`src/rtl/ula_arbiter.sv`:
```
// Round-robin arbiter that shares one combinational ULA among four requesters.
// Latency: WAIT_CYCLES+1 cycles from grant to req_done (1 cycle for a rejected opcode).
// Backpressure: a requester holds req_valid and operands until its req_done pulse; one request in service at a time.
//
// Optional feature: define ULA_ARB_OPCHECK_EN to reject opcodes 4'b0000 and 4'b1101
// without touching the ULA (req_err pulses with req_done, result/flags forced to zero).
//
// Ports:
//   clk, reset_n          single clock, asynchronous active-low reset
//   req_valid[3:0]        per-requester request, bit i = requester i
//   req_op[15:0]          opcode of requester i at [4i+3:4i]
//   req_a/req_b[31:0]     operands of requester i at [8i+7:8i]
//   req_done[3:0]         one-cycle completion pulse for the served requester
//   req_err[3:0]          rejected-opcode indication, valid with req_done
//   rsp_result/rsp_flags  shared result and {V,C,S,Z}, valid while req_done is high
//   ula_operation/ula_operand1/ula_operand2   registered drive of the shared ULA
//   ula_result/ula_flags  combinational ULA outputs
//   busy, grant_id        arbiter occupied / index of the requester being served

module ula_arbiter #(
   parameter int WAIT_CYCLES = 2   // ULA settle time in cycles, legal range 1..7
) (
   input  logic        clk,
   input  logic        reset_n,
   input  logic [3:0]  req_valid,
   input  logic [15:0] req_op,
   input  logic [31:0] req_a,
   input  logic [31:0] req_b,
   output logic [3:0]  req_done,
   output logic [3:0]  req_err,
   output logic [7:0]  rsp_result,
   output logic [3:0]  rsp_flags,
   output logic [3:0]  ula_operation,
   output logic [7:0]  ula_operand1,
   output logic [7:0]  ula_operand2,
   input  logic [7:0]  ula_result,
   input  logic [3:0]  ula_flags,
   output logic        busy,
   output logic [1:0]  grant_id
);

   // Counter reload value; the ULA sees stable operands for WAIT_CYCLES cycles
   // (the load cycle's successor counts down to zero, then the result is captured).
   localparam logic [2:0] WAIT_LOAD = 3'(WAIT_CYCLES - 1);

   typedef enum logic [1:0] {
      IDLE = 2'd0,
      WAIT = 2'd1,
      RESP = 2'd2
   } state_t;

   state_t      state;
   logic [1:0]  rr_ptr;     // first requester to consider at the next grant
   logic [2:0]  wait_cnt;

   // ------------------------------------------------------------------
   // Round-robin selection: first set bit at or above rr_ptr, wrapping 3->0.
   // Scanning from the farthest offset down lets the nearest one win.
   // ------------------------------------------------------------------
   logic        sel_vld;
   logic [1:0]  sel_idx;
   logic [1:0]  cand;

   always_comb begin
      sel_vld = 1'b0;
      sel_idx = rr_ptr;
      cand    = rr_ptr;
      for (int k = 3; k >= 0; k--) begin
         cand = rr_ptr + 2'(k);
         if (req_valid[cand]) begin
            sel_vld = 1'b1;
            sel_idx = cand;
         end
      end
   end

   // Fields of the selected requester.
   logic [3:0]  sel_op;
   logic [7:0]  sel_a;
   logic [7:0]  sel_b;
   logic [3:0]  sel_onehot;

   assign sel_op     = req_op[{sel_idx, 2'b00} +: 4];
   assign sel_a      = req_a[{sel_idx, 3'b000} +: 8];
   assign sel_b      = req_b[{sel_idx, 3'b000} +: 8];
   assign sel_onehot = 4'b0001 << sel_idx;

`ifdef ULA_ARB_OPCHECK_EN
   logic op_reject;
   assign op_reject = (sel_op == 4'b0000) || (sel_op == 4'b1101);
`else
   // Every opcode goes to the ULA; nothing is ever rejected.
   assign req_err = 4'b0000;
`endif

   // ------------------------------------------------------------------
   // Control FSM. All outputs are registered here; req_done/req_err are
   // cleared every cycle and set only on the transition into RESP, which
   // makes them exactly one cycle wide.
   // ------------------------------------------------------------------
   always_ff @(posedge clk or negedge reset_n) begin
      if (!reset_n) begin
         state         <= IDLE;
         rr_ptr        <= 2'd0;
         wait_cnt      <= 3'd0;
         req_done      <= 4'b0000;
`ifdef ULA_ARB_OPCHECK_EN
         req_err       <= 4'b0000;
`endif
         rsp_result    <= 8'h00;
         rsp_flags     <= 4'h0;
         ula_operation <= 4'h0;
         ula_operand1  <= 8'h00;
         ula_operand2  <= 8'h00;
         busy          <= 1'b0;
         grant_id      <= 2'd0;
      end else begin
         req_done <= 4'b0000;
`ifdef ULA_ARB_OPCHECK_EN
         req_err  <= 4'b0000;
`endif
         case (state)
            IDLE: begin
               if (sel_vld) begin
                  grant_id <= sel_idx;
                  busy     <= 1'b1;
`ifdef ULA_ARB_OPCHECK_EN
                  if (op_reject) begin
                     // Rejected opcode: answer next cycle, leave the ULA drive alone.
                     state      <= RESP;
                     req_done   <= sel_onehot;
                     req_err    <= sel_onehot;
                     rsp_result <= 8'h00;
                     rsp_flags  <= 4'h0;
                  end else begin
                     state         <= WAIT;
                     wait_cnt      <= WAIT_LOAD;
                     ula_operation <= sel_op;
                     ula_operand1  <= sel_a;
                     ula_operand2  <= sel_b;
                  end
`else
                  state         <= WAIT;
                  wait_cnt      <= WAIT_LOAD;
                  ula_operation <= sel_op;
                  ula_operand1  <= sel_a;
                  ula_operand2  <= sel_b;
`endif
               end
            end

            WAIT: begin
               if (wait_cnt == 3'd0) begin
                  // ULA has settled: capture and announce completion.
                  rsp_result <= ula_result;
                  rsp_flags  <= ula_flags;
                  req_done   <= 4'b0001 << grant_id;
                  state      <= RESP;
               end else begin
                  wait_cnt <= wait_cnt - 3'd1;
               end
            end

            RESP: begin
               // Requester after the one just served gets first look next time.
               rr_ptr <= grant_id + 2'd1;
               busy   <= 1'b0;
               state  <= IDLE;
            end

            default: begin
               state <= IDLE;
               busy  <= 1'b0;
            end
         endcase
      end
   end

endmodule
```
`config.mk`:
```
export PLATFORM = ihp-sg13g2
export DESIGN_NAME = ula_arbiter
export DESIGN_NICKNAME = d
export VERILOG_FILES = /design/src/rtl/ula_arbiter.sv
export SDC_FILE = /design/constraint.sdc
export NUM_CORES = 1
export LEC_CHECK = 0
export BUFFER_PORTS_ARGS = -buffer_cell sg13g2_buf_2
export CAP_MARGIN = 20
export CORE_MARGIN = 24
export CORE_UTILIZATION = 40
export DETAILED_ROUTE_END_ITERATION = 16
export HOLD_SLACK_MARGIN = 0.02
export PLACE_DENSITY = 0.82
export SLEW_MARGIN = 20
export SYNTH_ARGS = -nofsm -noshare
export SYNTH_HDL_FRONTEND = slang
export SYNTH_SLANG_ARGS = --single-unit
```
`constraint.sdc`:
```
create_clock -name clk -period 1.1 [get_ports clk]
set_input_delay 0.11 -clock clk [delete_from_list [all_inputs] [get_ports clk]]
set_output_delay 0.11 -clock clk [all_outputs]
set_load 0.01 [all_outputs]
```
Word level (Yosys, flattened, before mapping) --
Cells that the tools add are included. W data, S select, Z words.
Storage, ports and cells: output and inout bits 43, bits in registers 46, memory bits (read-only) 0, RAM bits 0, memories kept 0, latch bits 0
Cells by class: magnitude comparators 4, reductions and logical operators 8, equal/unequal tests 5, shifts and indexed selects 4, multipliers 0, bitwise gates (word level) 1, div/mod/pow operators 0, multiplexer cells 26, add/sub/neg operators 5
Operators by type and width (count):
- $shiftx A32 B6 Y8 | 2
- $shiftx A16 B5 Y4 | 1
- $lt A2 B3 Y1 const B | 4
- $mux W2 | 6
- $mux W1 | 9
- $bmux W1 S2 | 4
- $mux W4 | 2
- $reduce_and A2 Y1 | 4
- $mux W3 | 2
- $ne A2 B2 Y1 const B | 3
- $pmux W3 S2 | 1
- $add A2 B1 Y2 const B | 2
- $add A2 B2 Y2 const B | 2
- $pmux W2 S2 | 1
- $shl A1 B2 Y4 const A | 1
- $logic_not A3 Y1 | 1
- $reduce_and A3 Y1 | 1
- $sub A3 B1 Y3 const B | 1
- $eq A2 B1 Y1 const B | 1
- $eq A2 B2 Y1 const B | 1
- $logic_not A2 Y1 | 1
- $pmux W1 S2 | 1
- $reduce_bool A2 Y1 | 1
- $not A1 Y1 | 1

Logic depth before layout (Yosys ltp) --
Gate-level depths: netlist of the first run.
depth in word-level cells 9, depth in mapped cells 9, mapped depth without buffers 6

Worst setup path after synthesis of the first run --
OpenSTA, ideal clock, no wires.
kind reg-to-reg, start point register rr_ptr[1], end point register ula_operand1[0], arrival 936 ps, stages on the path, launching flop included 10, slack 26 ps, buffers on the path 3, cells stage by stage dfrbpq_1 nand2_1 a22oi_1 or2_2 buf_8 and2_2 buf_8 buf_16 o21ai_1 a221oi_1
Between the ends: word-level cells in the longest chain between the ends 8, elaborated cells on any way between the ends 21, classes of those cells add/sub (3); shift (1); mux (16); reduce/logical (1)
Ends and longest elaborated chain:
- start, declared | RTL line 53 | logic [1:0] rr_ptr;
- start signal, assigned | RTL line 166 | rr_ptr <= grant_id + 2'd1;
- $add A2 B2 Y2 | RTL line 69 | cand = rr_ptr + 2'(k);
- $bmux W1 S2 | RTL line 70 | if (req_valid[cand]) begin
- $mux W1 (implied by the code) | RTL line 70
- $mux W2 or $mux W1 (tied branches) (4 in series) | RTL line 70
- $shiftx A32 B6 Y8 or $reduce_and A2 Y1 (tied branches)
- end signal, assigned | RTL line 146 | ula_operand1 <= sel_a;
- end, declared | RTL line 34 | output logic [7:0] ula_operand1,
Several ways; a longest one is shown, not always the timed one. The select of a mux whose other input is x is not followed. A chain may end at the register's enable or synchronous reset.

Worst setup path in the final report of the first run --
start point register rr_ptr[0], end point register ula_operand1[6]
Same word-level chain as after synthesis.

==> impl_metrics.py, run 1 <==
metrics = {
    "die": {
        "core_um2": 11700,
        "num_io_pins": 141,
        "fp.dieW_um": 159,
        "start_util": 0.420,
        "rows": 28,
        "die_area_um2": 25200,
        "tapCellCount": 0,
        "dieHeight_um": 159,
    },
    "critical_path": {
        "end_kind": "register",
        "cp-start-kind": "register",
        "crit_arrival_ns": 1.26,
        "critPathKind": "reg -> reg",
        "required_ns": 1.18,
        "crit_path_max_fanout": 7,
    },
    "grt": {
        "grt_max_degree": 9,
        "grt_pass1_vias": 2803,
        "grt_pass1_wl_mm": 19.8,
        "antenna_found_initial": 0,
        "grt_overflow": 0,
        "grtUsageTotal": 0.0693,
    },
    "placed_design": {
        "dp_hpwl_mm": 11.6,
        "port_buffers": 136,
        "place.gp.congestion": 0.611,
        "pre_cts_ws_ns": -0.114,
        "place_inst": 465,
    },
    "power_and_ir_drop": {
        "p_leak_nw": 357,
        "powerDensity_nw_per_um2": 1140,
        "ir_drop_uv": 11300,
    },
    "yosys": {
        "syn_area_per_cell_um2": 16.6,
        "synth_cell_types": 31,
        "synthesis.area_um2": 4900,
        "yosys_warnings": 1,
        "yosysMostFrequentCell": "o21ai_1",
        "syn_inst": 296,
        "synth_seq_area_share": 0.460,
        "synth-main-ff-cell": "dfrbpq_1",
        "yosys-top-cells-count": "o21ai_1 (47), dfrbpq_1 (46), inv_1 (23), nand3b_1 (22), a21oi_1 (21)",
        "yosys.area.top_type_share": 0.460,
        "synth_area_leaders": "dfrbpq_1 (46%), o21ai_1 (8.7%), nand3b_1 (5.7%)",
        "yosysTopAreaCell": "dfrbpq_1",
        "synth-seq-cells": 46,
    },
    "clocking": {
        "cts_root_buf": "buf_4",
        "cts_num_sinks": 46,
        "cts_tree": "built",
        "numCtsBuffers": 9,
        "clkLatencyLatePin_ns": 0.22,
        "clk_pin_slew_worst_paths_ns": 0.05,
        "postCtsHoldBufs": 0,
        "ctsHtreeMaxLevel": 3,
        "clockBufferDepth": 2,
    },
    "sta": {
        "fin_crit_ns": 1.17,
        "hold_viol": 0,
        "worst_slack_ns": -0.0747,
        "clock.fmax_ghz": 0.851,
        "hold_ws_ns": 0.0747,
        "setup_viol": 21,
        "rsz0062_at_grt": "true",
        "clock_skew_ns": 0.00383,
        "timing.final.crit_share": 1.07,
        "slew_viol_final": 0,
        "tightest_slew_ns": 0.236,
        "tns_ns": -0.911,
        "drv_fanout": 0,
        "slew-limit-headroom": 0.906,
    },
    "final_layout": {
        "nFillCells": 621,
        "drive_gt1_frac": 0.408,
        "multi_input_area_um2": 2160,
        "stdcell_count": 485,
        "antenna_cells": 0,
        "final-seq-area_um2": 2260,
        "final_util": 0.584,
        "final_nets": 583,
        "area_delta_synth_final_pct": 39.2,
    },
    "drt": {
        "num_vias": 2817,
        "avgRoutedWirePerCell_um": 28.7,
        "avgViaCountPerCell": 5.81,
        "drt-initial-drc-count": 204,
        "drt_pass1_iterations": 4,
        "drc_errors": 0,
        "routed_wl_mm": 13.9,
        "ant_nets": 0,
    },
    "status": {
        "violations": "setup timing",
        "status": "finished with violations",
    },
    "job": {
        "cap_viol_max_count": 0,
    },
    "hold_path": {
        "hold_class": "in -> reg",
    },
}
==> power by group <==
part	total [mW]	switching [mW]	internal (mW)
combinational	3.53	1.67	1.86
sequential	3.60	0.299	3.30
clock	0.655	0.348	0.306
==> state kept, by name (all words and copies together), names as in the netlist <==
name,count
rsp_result,8
ula_operand1,8
ula_operand2,8
req_done,4
rsp_flags,4
ula_operation,4
wait_cnt,3
grant_id,2
rr_ptr,2
state,2
busy,1
==> worst max-delay path, cell delays in order, from the launching register on <==
cell	delay (ns)
dfrbpq_2	0.22
nor2b_2	0.05
a21oi_2	0.07
mux2_1	0.13
buf_8	0.09
and2_2	0.16
buf_1	0.12
o21ai_1	0.07
a221oi_1	0.13
==> per-stage QoR <==
stage	instance area (µm²)	total power, mW
6_report	6820	7.79
5_1_grt	6820	8.26
4_1_cts	6600	7.53
3_5_place_dp	6410	6.78
3_3_place_gp	6410	6.68
2_1_floorplan	4920	5.45
==> cells by family after synthesis <==
kind of cell              after synthesis  share of synthesized area
AOI/OAI and AO/OA                      80                      0.160
xor gates and xnor gates                1                    0.00296
buffers and inverters                  52                      0.107
DFF                                    46                      0.460
muxes                                  15                     0.0555
other                                   1                    0.00148
and+or+nand+nor                       101                      0.214
==> layout make-up <==
class,count,share of cell area
multi-input combinational,197,0.317
inverter,24,0.0194
clock inverter,2,0.00160
timing repair buffer,203,0.308
tie,4,0.00425
sequential,46,0.331
clock buffer,9,0.0191
==> cells in the final DEF, fill, tap and decap left out, types with 2 or more instances in the layout <==
cell type | synthesis | routed
tielo | 1 | 4
buf_8 | 6 | 17
mux2_1 | 15 | 15
inv_1 | 23 | 25
nor3_1 | 8 | 8
a21oi_2 | 0 | 5
buf_1 | 10 | 32
and2_2 | 1 | 2
nand3b_1 | 22 | 22
a21oi_1 | 21 | 16
buf_4 | 6 | 15
a221oi_1 | 10 | 10
nor2_1 | 11 | 10
dfrbpq_1 | 46 | 44
dfrbpq_2 | 0 | 2
nand3_1 | 11 | 11
buf_2 | 5 | 147
and3_1 | 18 | 18
nand2b_1 | 6 | 6
a22oi_1 | 2 | 2
nand2_2 | 0 | 2
nor2b_2 | 0 | 2
o21ai_1 | 47 | 47
nand2_1 | 15 | 13
==> worst paths after layout <==
path	startpoint	to	slack (ns)	depth (start not counted)
worst min-delay path	ula_flags[0]	rsp_flags[0]	0.07	2
worst max register to register	rr_ptr[0]	ula_operand1[6]	-0.07	8
max in group asynchronous	reset_n	grant_id[0]	0.67	2
worst min register to register	busy	busy	0.30	2
worst max-delay path	rr_ptr[0]	ula_operand1[6]	-0.07	8
min in group asynchronous	reset_n	ula_operand1[5]	0.12	1
==> layer usage <==
| metal | part of all wire | vias to the layer above | wire length (µm) | track usage |
|---|---|---|---|---|
| Metal1 | - | 1447 | - | - |
| Metal2 | 0.56 | 1289 | 7850 | 0.185 |
| Metal3 | 0.41 | 81 | 5720 | 0.102 |
| Metal4 | 0.024 | 0 | 340 | 0 |
| Metal5 | 0 | - | 0 | 0 |
==> repair_timing <==
item | 4_1_cts | 5_1_grt
setup buffers | 3 | 8
resized for setup | 13 | 22
endpoints found under the setup margin | 20 | 22
cloned | 0 | 0
pin swaps | 21 | 16
Power figures use the tool's default switching activity.
==> inputs of run 2 (changes only) <==
--- a/config.mk
+++ b/config.mk
@@ -12,6 +12,7 @@
 export DETAILED_ROUTE_END_ITERATION = 16
 export HOLD_SLACK_MARGIN = 0.02
 export PLACE_DENSITY = 0.82
+export SETUP_SLACK_MARGIN = 0.2
 export SLEW_MARGIN = 20
 export SYNTH_ARGS = -nofsm -noshare
 export SYNTH_HDL_FRONTEND = slang
==> run 2 against run 1 <==
- the run still ends with setup timing unresolved
- clock power rose by 12%
- combinational power fell by 2%
- sequential power barely moved
- via count fell by 3.1%
- cell area fell by 0.24%
- count of clock-buffer cells in the layout rose by 5
- largest cell class unchanged
- largest power group unchanged
- highest routed layer unchanged
==> impl_metrics.py, run 2 (synthesized netlist as in run 1, its figures left out) <==
metrics = {
    "die": {
        "die_area_um2": 25200,
        "core_um2": 11700,
        "fp.dieW_um": 159,
        "start_util": 0.420,
        "tapCellCount": 0,
        "num_io_pins": 141,
        "dieHeight_um": 159,
        "rows": 28,
    },
    "hold_path": {
        "hold_depth": 2,
        "hold_start": "ula_flags[3]",
        "hold_class": "in -> reg",
        "min_to": "rsp_flags[3]",
    },
    "sta": {
        "clock.fmax_ghz": 0.852,
        "worst_slack_ns": -0.0736,
        "drv_fanout": 0,
        "hold_viol": 0,
        "timing.final.crit_share": 1.07,
        "setup_viol": 17,
        "slew-limit-headroom": 0.925,
        "fin_crit_ns": 1.17,
        "slew_viol_final": 0,
        "clock_skew_ns": 0.00455,
        "rsz0062_at_grt": "true",
        "tns_ns": -0.710,
        "tightest_slew_ns": 0.187,
    },
    "power_and_ir_drop": {
        "p_leak_nw": 356,
        "comb_power_share": 0.444,
        "swShare": 0.295,
        "p_clk_frac": 0.094,
        "ir_drop_uv": 11700,
        "powerDensity_nw_per_um2": 1150,
        "power.switching_mw": 2.30,
        "p_total_mw": 7.80,
        "seq_power_share": 0.462,
        "intPower_mw": 5.50,
    },
    "status": {
        "status": "finished with violations",
        "violations": "setup timing",
    },
    "final_layout": {
        "area_delta_synth_final_pct": 38.9,
        "final_common_cell": "buf_2",
        "nFillCells": 643,
        "largestRegisters": "rsp_result (8), ula_operand1 (8), ula_operand2 (8)",
        "stdcell_count": 484,
        "drive_gt1_frac": 0.424,
        "layout_common_cells": "buf_2 (156), o21ai_1 (47), dfrbpq_1 (42), inv_1 (25), buf_1 (23)",
        "antenna_cells": 0,
        "final_nets": 577,
        "final_cell_area_um2": 6810,
    },
    "critical_path": {
        "cpPeakStageDelay_ns": 0.21,
        "critPathBufInv": 3,
        "cp-start-kind": "register",
        "cpMaxStageDelayCell": "dfrbpq_2",
        "reg2reg_setup_slack_ns": -0.07,
        "r2r_end": "ula_operand2[7]",
        "rr_startpoint": "rr_ptr[0]",
        "critPathTopFamily": "simple AND/OR/NAND/NOR gates",
        "reg2reg_depth": 9,
        "critPathKind": "reg -> reg",
        "path_cells": "nand2b_1, a22oi_1, or2_2, buf_2, buf_8, buf_4, a21oi_1, o21ai_1, nand3_1",
        "crit_arrival_ns": 1.28,
        "required_ns": 1.21,
        "end_kind": "register",
        "crit_path_max_fanout": 8,
    },
    "placed_design": {
        "place_area_um2": 6450,
        "pre_cts_ws_ns": -0.229,
        "port_buffers": 136,
        "place_inst": 462,
        "dp_hpwl_mm": 11.6,
        "place.gp.congestion": 0.591,
    },
    "clocking": {
        "clockBufferDepth": 2,
        "clk_pin_slew_worst_paths_ns": 0.05,
        "ctsHtreeMaxLevel": 3,
        "cts_root_buf": "buf_4",
        "numCtsBuffers": 9,
        "clkLatencyLatePin_ns": 0.23,
        "cts_tree": "built",
        "cts_num_sinks": 46,
    },
    "drt": {
        "avgRoutedWirePerCell_um": 28.7,
        "routed_wl_mm": 13.9,
        "ant_nets": 0,
        "drc_errors": 0,
        "metal3_length_mm": 5.78,
        "drt-initial-drc-count": 154,
        "num_vias": 2731,
        "wl_metal2_mm": 7.72,
        "avgViaCountPerCell": 5.64,
        "wl_metal4_um": 367,
        "drt_pass1_iterations": 4,
    },
    "grt": {
        "grt_overflow": 0,
        "grt_pass1_vias": 2911,
        "antenna_found_initial": 0,
        "grt_pass1_wl_mm": 20.8,
        "grtUsageTotal": 0.0728,
        "grt_max_degree": 9,
    },
    "job": {
        "cap_viol_max_count": 0,
    },
}
run 2: changes by cell type in the layout (fill, tap and decap cells not counted), moves of 2 or more:
cell,before,now
buf_1,32,23
buf_2,147,156
a21oi_1,16,20
a21oi_2,5,1
dfrbpq_1,44,42
dfrbpq_2,2,4
run 2: final cells by class:
cell class	instances	area, µm²	area share
clock inverters	2	10.9	0.00160
repair buffers	197	2060	0.302
flip-flops and latches	46	2260	0.332
inverters	24	136	0.0200
multi-input cells	197	2150	0.316
tie cells	4	29.0	0.00426
clock buffers	14	167	0.0245
run 2: routing by layer:
metal | share of wire | global-route usage | vias to the layer above
Metal1 | - | - | 1442
Metal2 | 0.56 | 0.189 | 1230
Metal3 | 0.42 | 0.108 | 59
Metal4 | 0.026 | 0.00333 | 0
Metal5 | 0 | 0 | -
run 2: how the worst max path moves through the flow:
stage,end,depth (start not counted),from
6_report,ula_operand2[7],9,rr_ptr[0]
5_1_grt,ula_operand2[3],9,rr_ptr[0]
4_1_cts,ula_operand1[6],9,rr_ptr[0]
3_5_place_dp,ula_operand1[6],9,req_valid[0]
3_3_place_gp,ula_operand2[4],8,req_valid[2]
2_1_floorplan,ula_operand1[0],9,rr_ptr[0]
run 2: power by group through the flow:
stage	clock network, mW	registers, mW	logic (mW)
after floorplan	0	3.70	1.83
after CTS	0.756	3.61	3.40
after global routing	0.827	3.67	3.77
after detailed placement	0	3.63	3.24
final	0.732	3.60	3.46
after global placement	0	3.61	3.16
run 2: stage by stage:
step | hold WS, ns | util
floorplan | 0.207 | -
global placement | 0.280 | 0.550
detailed placement | 0.285 | 0.552
CTS | 0.0547 | 0.578
global route | 0.0382 | 0.583
finish | 0.0687 | 0.583
run 2: what timing repair did:
action	4_1_cts	5_1_grt
setup buffers	5	1
pin swaps	14	12
resized for setup	20	6
hold buffers	0	0
setup endpoints to repair	29	30
